File: config.mk
export PLATFORM = ihp-sg13g2
export DESIGN_NAME = wide_add_sequencer
export DESIGN_NICKNAME = d
export VERILOG_FILES = /design/src/rtl/wide_add_sequencer.sv
export SDC_FILE = /design/constraint.sdc
export NUM_CORES = 1
export LEC_CHECK = 0
export CAP_MARGIN = 20
export CORE_MARGIN = 18
export CORE_UTILIZATION = 60
export DETAILED_ROUTE_END_ITERATION = 12
export DONT_BUFFER_PORTS = 1
export PLACE_DENSITY_LB_ADDON = 0.08
export SETUP_SLACK_MARGIN = 0.5
export SLEW_MARGIN = 40
export SYNTH_ARGS = -nofsm -noshare
export SYNTH_HDL_FRONTEND = slang
export SYNTH_SLANG_ARGS = --single-unit
File: constraint.sdc
create_clock -name clk -period 2.3 [get_ports clk]
set_input_delay 0.46 -clock clk [delete_from_list [all_inputs] [get_ports clk]]
set_output_delay 0.46 -clock clk [all_outputs]
set_load 0.01 [all_outputs]
File: src/rtl/wide_add_sequencer.sv
// Wide unsigned adder controller: drives one shared SLICE_BITS-wide adder
// LSB slice first, one slice per clock, with a start/busy/done handshake.
module wide_add_sequencer #(
  parameter int unsigned SLICE_BITS = 4,
  parameter int unsigned NUM_SLICES = 4,
  localparam int unsigned W         = SLICE_BITS * NUM_SLICES
) (
  input  logic                  clk,
  input  logic                  n_rst,
  input  logic                  start,
  input  logic [W-1:0]          a,
  input  logic [W-1:0]          b,
  input  logic                  carry_in,
  output logic                  busy,
  output logic                  done,
  output logic [W-1:0]          sum,
  output logic                  overflow,
  output logic [SLICE_BITS-1:0] add_a,
  output logic [SLICE_BITS-1:0] add_b,
  output logic                  add_carry_in,
  input  logic [SLICE_BITS-1:0] add_sum,
  input  logic                  add_overflow
);

  localparam int unsigned IDX_W = (NUM_SLICES > 1) ? $clog2(NUM_SLICES) : 1;
  localparam logic [IDX_W-1:0] LAST_IDX = IDX_W'(NUM_SLICES - 1);

  localparam logic [1:0] IDLE = 2'd0;
  localparam logic [1:0] CALC = 2'd1;
  localparam logic [1:0] DONE = 2'd2;

  logic [1:0]       state;
  logic [IDX_W-1:0] idx;
  logic             carry;
  logic [W-1:0]     a_reg;
  logic [W-1:0]     b_reg;

  always_ff @(posedge clk or negedge n_rst) begin
    if (!n_rst) begin
      state    <= IDLE;
      idx      <= '0;
      carry    <= 1'b0;
      a_reg    <= '0;
      b_reg    <= '0;
      sum      <= '0;
      overflow <= 1'b0;
    end else begin
      case (state)
        IDLE: begin
          if (start) begin
            a_reg <= a;
            b_reg <= b;
            carry <= carry_in;
            sum   <= '0;
            idx   <= '0;
            state <= CALC;
          end
        end
        CALC: begin
          sum[idx*SLICE_BITS +: SLICE_BITS] <= add_sum;
          carry <= add_overflow;
          idx   <= idx + 1'b1;
          if (idx == LAST_IDX) begin
            overflow <= add_overflow;
            state    <= DONE;
          end
        end
        DONE:    state <= IDLE;
        default: state <= IDLE;
      endcase
    end
  end

  // The shared adder sees zeros whenever this controller is not calculating.
  always_comb begin
    add_a        = '0;
    add_b        = '0;
    add_carry_in = 1'b0;
    if (state == CALC) begin
      add_a        = a_reg[idx*SLICE_BITS +: SLICE_BITS];
      add_b        = b_reg[idx*SLICE_BITS +: SLICE_BITS];
      add_carry_in = carry;
    end
  end

  assign busy = (state == CALC) || (state == DONE);
  assign done = (state == DONE);

endmodule

==> impl_metrics.ini, run 1 <==
[die]
die-area_um2 = 15100
io_pins = 69
dieHeight_um = 123
fp.dieW_um = 123
nWellTaps = 0
core_um2 = 7190
rows = 22
start_util_pct = 63.2

[setup_path]
endpoint = add_a[3]
crit_buf_inv = 1
worstSetupStartpoint = idx[0]$_DFFE_PN0P_
cpLargestDelayFamily = flip-flops
startpoint_type = register
r2r-end = a_reg[12]$_DFFE_PN0P_
r2r_start = state[0]$_DFFE_PN0P_
max_stage_delay_ns = 0.29
cp.required_ns = 1.84
end_kind = output pin
crit_path_top_delay_cell = dfrbpq_1
crit_type = register to output pin
rrSetupSlack_ns = 1.04
critical_path_depth = 3
cp_max_fo = 8
reg2reg_depth = 4
worstPathCellList = buf_2 > mux4_1 > and2_1
crit_arrival_ns = 1.16

[final_layout]
drive_gt1_share_pct = 7.14
n_fill_cell = 328
antenna_cells = 0
syn2layout_area_growth_pct = 1.12
finalNonFillerCells = 196
fin_nets = 237
utilization_pct = 63.9
fin_area_um2 = 4590

[cts]
cts_resized = 0
cts.path.max_buffers = 2
cts.htree.levels = 3
cts.sinks = 54
path_clk_slew_ns = 0.05
cts_tree = done
hold_buffers = 0
numCtsBuffers = 9
ctsRootBufferMaster = buf_4
post-cts-setup-buffers = 0
insertion_delay_ns = 0.23

[sta]
period_share_pct = 70.4
slew_violations = 0
slew_headroom_pct = 91.9
tns_ns = 0
tightest_slew_ns = 0.204
setup_viol = 0
finalClockSkew_ns = 0.00315
post-route-min-period_ns = 1.62
grt_setup_unrepaired = no
fanout_violations = 0
max_freq_mhz = 618
finalHoldViolations = 0

[placement]
place.detailed.hpwl_um = 5410
port_buffers = 0
placed_area_um2 = 4450
placedCellCount = 185
place.gp.congestion = 0.519

[yosys]
ys_types = 19
syn_nets = 227
synth_area_per_cell_um2 = 24.4
ys_ff_latch = 54
synth_cells = 186
synth_area_um2 = 4540
ys_seq_area_share_pct = 58.3
yosys_warnings = 1

[route]
drt_wl_total_um = 7030
drcViolationCount = 0
vias = 1351
drt_first_pass_iters = 4
viasPerCell = 6.89
drt_iter0_drc = 78
avgRoutedWirePerCell_um = 35.9
ant_nets = 0

[outcome]
status = complete, no violations

[global_routing]
grt_first_pass_wirelength_um = 11000
grt_pass1_vias = 1490
track_usage_pct = 6.67
grt_max_degree = 55
grt.overflow.total = 0
antenna_found_initial = 0

[pwr]
ir_worst_vdd_mv = 4.12
finalPower_mw = 3.36
p_leak_nw = 189
powerDensity_nw_per_um2 = 732

[flow_run]
maxCapViolations = 0

[hold_path]
hold_path_class = input pin to async pin
-- cell families after synthesis --
family                 after synthesis  share of synthesized area, %
multiplexers                        54                          25.1
AND/OR/NAND/NOR                     27                          5.71
AO/OA/AOI/OAI                       25                          5.39
buffers and inverters               26                          5.55
flip-flops                          54                          58.3
-- cells in the mapped netlist --
cell type	n	area (um2)
a21o_1	4	50.8
a21oi_1	14	127
a22oi_1	2	21.7
and2_1	12	109
and3_1	4	50.8
buf_1	3	21.8
buf_2	4	36.3
buf_8	5	118
dfrbpq_1	54	2650
inv_1	14	76.2
mux2_1	46	835
mux4_1	8	305
nand2_1	1	7.26
nand2_2	2	21.8
nor2_1	3	21.8
nor2b_1	3	27.2
nor2b_2	1	12.7
o21ai_1	5	45.4
or2_1	1	9.07
-- power by group --
| part | switching (mW) | internal (mW) | total [mW] |
|---|---|---|---|
| clock | 0.190 | 0.147 | 0.337 |
| sequential | 0.203 | 1.88 | 2.08 |
| combinational | 0.368 | 0.577 | 0.945 |
-- per-layer routing --
metal / wire, um / global-route usage, % / vias up
Metal4: 107 / 0 / 0
Metal3: 3170 / 10.5 / 16
Metal1: - / - / 716
Metal2: 3760 / 17.0 / 619
Metal5: 0 / 0 / -
-- per-stage QoR --
stage | setup slack, ns | hold WS [ns]
final | 0.681 | 0.319
after global routing | 0.577 | 0.310
after CTS | 0.570 | 0.320
after floorplan | 1.10 | 0.269
after global placement | 0.860 | 0.290
after detailed placement | 0.801 | 0.305
-- layout by cell type, fill, tap and decap left out, drive strengths merged --
master | synthesis | layout
mux4 | 8 | 8
nand2 | 3 | 3
buf | 12 | 20
nor2 | 3 | 3
and2 | 12 | 12
nor2b | 4 | 4
dfrbpq | 54 | 54
or2 | 1 | 1
mux2 | 46 | 46
a21oi | 14 | 14
a22oi | 2 | 2
o21ai | 5 | 5
inv | 14 | 16
and3 | 4 | 4
a21o | 4 | 4
-- final cells by class --
| cell class | count | area, um2 | area share [%] |
|---|---|---|---|
| clock buffers | 9 | 131 | 2.84 |
| clock inverters | 2 | 10.9 | 0.237 |
| inverters | 14 | 76.2 | 1.66 |
| multi-input cells | 106 | 1650 | 35.9 |
| flip-flops and latches | 54 | 2650 | 57.6 |
| repair buffers | 11 | 81.6 | 1.78 |
-- worst min-delay path by stage --
stage / slack, ns / depth (start not counted) / end / from
6_report: 0.32 / 0 / a_reg[5]$_DFFE_PN0P_ / n_rst
2_1_floorplan: 0.27 / 2 / carry$_DFFE_PN0P_ / carry$_DFFE_PN0P_
3_5_place_dp: 0.31 / 2 / carry$_DFFE_PN0P_ / carry$_DFFE_PN0P_
5_1_grt: 0.31 / 0 / a_reg[1]$_DFFE_PN0P_ / n_rst
3_3_place_gp: 0.29 / 2 / carry$_DFFE_PN0P_ / carry$_DFFE_PN0P_
4_1_cts: 0.32 / 2 / carry$_DFFE_PN0P_ / carry$_DFFE_PN0P_
Power figures use the tool's default switching activity.
==> run 2: changes to the inputs <==
Clock period 2.3 ns to 1.6 ns, I/O delays scaled along.
==> run 2 against run 1 <==
  * Cell count is 6.6% higher
  * Sequential share of layout area shrank 2.6 points
  * Core utilization is 3.1 points higher
  * Clock skew fell by 0.00053 ns
  * Clock power is 41% higher
  * Sequential cell count unchanged
  * Sequential power up 43%
  * Wire length rose by 6.5%
  * Critical path type unchanged
  * Critical endpoint is now add_a[0]
  * Highest routed layer unchanged
==> impl_metrics.ini, run 2 (synthesis results as in run 1) <==
[setup_path]
crit_type = register to output pin
startpoint_type = register
worstPathCellList = buf_8 > mux4_1 > and2_2
cp_max_fo = 6
crit_path_top_delay_cell = dfrbpq_2
max_stage_delay_ns = 0.22
cp.required_ns = 1.28
end_kind = output pin
rrSetupSlack_ns = 0.59
reg2reg_depth = 6
crit_arrival_ns = 0.87

[route]
wl_metal3_um = 3270
ant_nets = 0
avgRoutedWirePerCell_um = 35.8
drt_iter0_drc = 99
drcViolationCount = 0
metal4_length_um = 370
drt_first_pass_iters = 4
drt_wl_total_um = 7490
vias = 1439
metal2Wirelength_um = 3850
viasPerCell = 6.89

[cts]
cts.htree.levels = 3
numCtsBuffers = 9
insertion_delay_ns = 0.23
cts.sinks = 54
ctsRootBufferMaster = buf_4
cts_tree = done
cts.path.max_buffers = 2
path_clk_slew_ns = 0.05
hold_buffers = 0

[sta]
slew_headroom_pct = 92.3
finalHoldViolations = 0
slew_violations = 0
fanout_violations = 0
tns_ns = 0
setup_viol = 0
grt_setup_unrepaired = yes
period_share_pct = 74.2
max_freq_mhz = 843
post-route-min-period_ns = 1.19
finalClockSkew_ns = 0.00262
fin_ws_ns = 0.413
tightest_slew_ns = 0.192

[global_routing]
antenna_found_initial = 0
grt_pass1_vias = 1536
grt.overflow.total = 0
grt_max_degree = 55
grt_first_pass_wirelength_um = 11500
track_usage_pct = 6.92

[placement]
port_buffers = 0
placed_area_um2 = 4490
placedCellCount = 187
place.gp.congestion = 0.546
place_ws_ns = 0.345
place.detailed.hpwl_um = 5690

[final_layout]
syn2layout_area_growth_pct = 6.03
fin_nets = 250
finalNonFillerCells = 209
antenna_cells = 0
mostFrequentLayoutCells = 51 x dfrbpq_1, 46 x mux2_1, 15 x inv_1, 14 x a21oi_1
final_common_cell = dfrbpq_1
utilization_pct = 67.0
drive_gt1_share_pct = 20.1
fin_area_um2 = 4820

[die]
nWellTaps = 0
dieHeight_um = 123
die-area_um2 = 15100
io_pins = 69
rows = 22
start_util_pct = 63.2
core_um2 = 7190
fp.dieW_um = 123

[hold_path]
hold_path_class = input pin to async pin

[pwr]
ir_worst_vdd_mv = 4.10
p_leak_nw = 183
powerDensity_nw_per_um2 = 1050

[outcome]
status = complete, no violations

[flow_run]
maxCapViolations = 0
-- run 2: cell types whose count changed in the layout (fill, tap and decap cells not counted), sizes merged --
cell  change
buf      +13
-- run 2: final timing paths --
check                                            from                     to
worst min register to register  b_reg[15]$_DFFE_PN0P_  b_reg[15]$_DFFE_PN0P_
max in group asynchronous                       n_rst     sum[8]$_DFFE_PN0P_
min in group clk                                b[15]  b_reg[15]$_DFFE_PN0P_
worst min-delay path                            n_rst   a_reg[1]$_DFFE_PN0P_
worst max register to register   state[0]$_DFFE_PN0P_   a_reg[3]$_DFFE_PN0P_
worst max-delay path               idx[0]$_DFFE_PN0P_               add_a[0]
-- run 2: critical path, delay by kind of cell (launching register included) --
kind                   cells  cell delay, ns
DFF                        1            0.22
muxes                      1            0.22
and+or+nand+nor            1            0.11
buffers and inverters      1            0.10
-- run 2: final cells by class --
cell class | count | area [um2]
clock buffers | 9 | 131
repair buffers | 24 | 270
inverters | 14 | 78.0
fillers | 305 | 2370
clock inverters | 2 | 10.9
flip-flops and latches | 54 | 2650
multi-input cells | 106 | 1670
-- run 2: per-layer routing --
| layer | vias up | part of all wire (%) | track usage [%] |
|---|---|---|---|
| Metal1 | 742 | - | - |
| Metal2 | 641 | 51 | 18.0 |
| Metal3 | 56 | 44 | 10.4 |
| Metal4 | 0 | 4.9 | 0.275 |
| Metal5 | - | 0 | 0 |
-- run 2: power by group --
group	internal [mW]	switching (mW)
logic	1.00	0.611
registers	2.71	0.274
clock network	0.211	0.265
-- run 2: repair_timing --
item | 4_1_cts | 5_1_grt
resized for setup | 23 | 6
pin swaps | 0 | 5
endpoints found under the setup margin | 48 | 36
endpoints found under the hold margin | 0 | 0
setup buffers | 7 | 4
cloned | 0 | 0
-- run 2: stage by stage --
stage / hold slack (ns) / power, mW
finish: 0.190 / 5.07
detailed placement: 0.305 / 4.45
floorplan: 0.269 / 4.19
global route: 0.174 / 5.34
CTS: 0.196 / 5.09
global placement: 0.289 / 4.39
==> run 3: changes to the inputs <==
Clock period 1.6 ns to 1.18 ns, I/O delays scaled along.
==> run 3 against run 2 <==
  * Total power is 47% higher
  * Die area stayed put
  * Highest routed layer unchanged
  * Critical path depth stayed put
  * First-iteration DRC count is 25% lower
  * Register-to-register slack worse by 0.41 ns
  * Critical path type unchanged
  * Sequential share of layout area is 4.7 points lower
==> impl_metrics.ini, run 3 (synthesis results as in run 1) <==
[route]
avgRoutedWirePerCell_um = 33.8
drt_first_pass_iters = 4
drt_wl_total_um = 7770
drt_iter0_drc = 74
viasPerCell = 6.43
vias = 1478
drcViolationCount = 0
ant_nets = 0

[cts]
hold_buffers = 0
insertion_delay_ns = 0.23
cts_tree = done
ctsRootBufferMaster = buf_4
cts.path.max_buffers = 2
cts.sinks = 54
numCtsBuffers = 9
cts.htree.levels = 3
path_clk_slew_ns = 0.05

[sta]
period_share_pct = 94.3
hold_ws_ns = 0.107
max_freq_mhz = 899
slew_violations = 0
grt_setup_unrepaired = yes
slew_headroom_pct = 93.7
fanout_violations = 0
tightest_slew_ns = 0.159
setup_viol = 0
tns_ns = 0
finalClockSkew_ns = 0.00302
post-route-min-period_ns = 1.11
finalHoldViolations = 0

[die]
fp.dieW_um = 123
rows = 22
start_util_pct = 63.2
nWellTaps = 0
die-area_um2 = 15100
dieHeight_um = 123
core_um2 = 7190
io_pins = 69

[final_layout]
utilization_pct = 74.1
final_common_cell = mux2_1
finalNonFillerCells = 230
mostFrequentLayoutCells = 46 x mux2_1, 35 x dfrbpq_1, 19 x dfrbpq_2, 17 x buf_1
antenna_cells = 0
drive_gt1_share_pct = 34.8
syn2layout_area_growth_pct = 17.2
fin_nets = 271

[global_routing]
grt_max_degree = 55
grt.overflow.total = 0
antenna_found_initial = 0
grt_first_pass_wirelength_um = 11600
track_usage_pct = 6.96
grt_pass1_vias = 1516

[setup_path]
cpLargestDelayFamily = multiplexers
cp_max_fo = 7
crit_arrival_ns = 0.88
max_stage_delay_ns = 0.22
cp.required_ns = 0.94
worstPathCellList = buf_8 > mux4_1 > and2_2
crit_buf_inv = 1
startpoint_type = register
crit_type = register to output pin
end_kind = output pin
crit_path_top_delay_cell = mux4_1

[flow_run]
maxCapViolations = 0

[placement]
placedCellCount = 188
port_buffers = 0
place.detailed.hpwl_um = 5550
place.gp.congestion = 0.566

[pwr]
powerDensity_nw_per_um2 = 1400
ir_worst_vdd_mv = 9.94
p_leak_nw = 167

[outcome]
status = complete, no violations

[hold_path]
hold_path_class = input pin to async pin
## run 3: changes by cell type in the layout (fill, tap and decap cells not counted)
cell,change
buf_8,+11
buf_2,+2
nor2b_2,+2
buf_16,+3
a21oi_2,+4
dfrbpq_2,+16
nor2b_1,-2
dfrbpq_1,-16
a21oi_1,-4
buf_1,+5
## run 3: worst paths after layout
path,startpoint,to,slack [ns],cells after the start
worst max-delay path,idx[0]$_DFFE_PN0P_,add_b[2],0.07,3
worst min-delay path,n_rst,a_reg[5]$_DFFE_PN0P_,0.11,0
worst max register to register,state[0]$_DFFE_PN0P_,b_reg[3]$_DFFE_PN0P_,0.18,7
worst min register to register,carry$_DFFE_PN0P_,carry$_DFFE_PN0P_,0.31,2
max in group asynchronous,n_rst,b_reg[4]$_DFFE_PN0P_,1.04,0
min in group clk,add_sum[2],sum[10]$_DFFE_PN0P_,0.13,1
## run 3: routing by layer
layer	GRT usage (%)	up-vias	wire length (um)
Metal1	-	789	-
Metal4	0	0	143
Metal3	10.0	30	3220
Metal5	0	-	0
Metal2	18.9	659	4410
## run 3: repair_timing
action                     4_1_cts  5_1_grt
setup endpoints to repair       82       82
gates resized for setup         61       23
pin swaps                        4       13
setup buffers                   14       17
## run 3: worst register-to-register path, delay by kind of cell, from the launching register on
family	cells	stage delay (ns)
buffers and inverters	4	0.34
DFF	1	0.20
muxes	1	0.15
and+or+nand+nor	2	0.19
## run 3: where the power goes
part | total [mW] | switching, mW | internal, mW
Combinational | 2.71 | 0.926 | 1.79
Sequential | 4.09 | 0.382 | 3.71
Clock | 0.654 | 0.368 | 0.286
## run 3: final cells by class
cell class / count / area, um2
timing repair buffer: 45 / 720
inverter: 14 / 78.0
clock inverter: 2 / 10.9
sequential: 54 / 2680
fill: 270 / 1860
multi-input combinational: 106 / 1700
clock buffer: 9 / 131
## run 3: metrics by stage
stage / cell area, um2 / power (mW) / setup slack (ns)
final: 5320 / 7.46 / 0.0677
after detailed placement: 4530 / 6.06 / 0.0991
after global routing: 5320 / 7.81 / 0.00955
after floorplan: 4640 / 5.86 / 0.266
after CTS: 5040 / 7.23 / 0.0492
after global placement: 4530 / 5.99 / 0.134
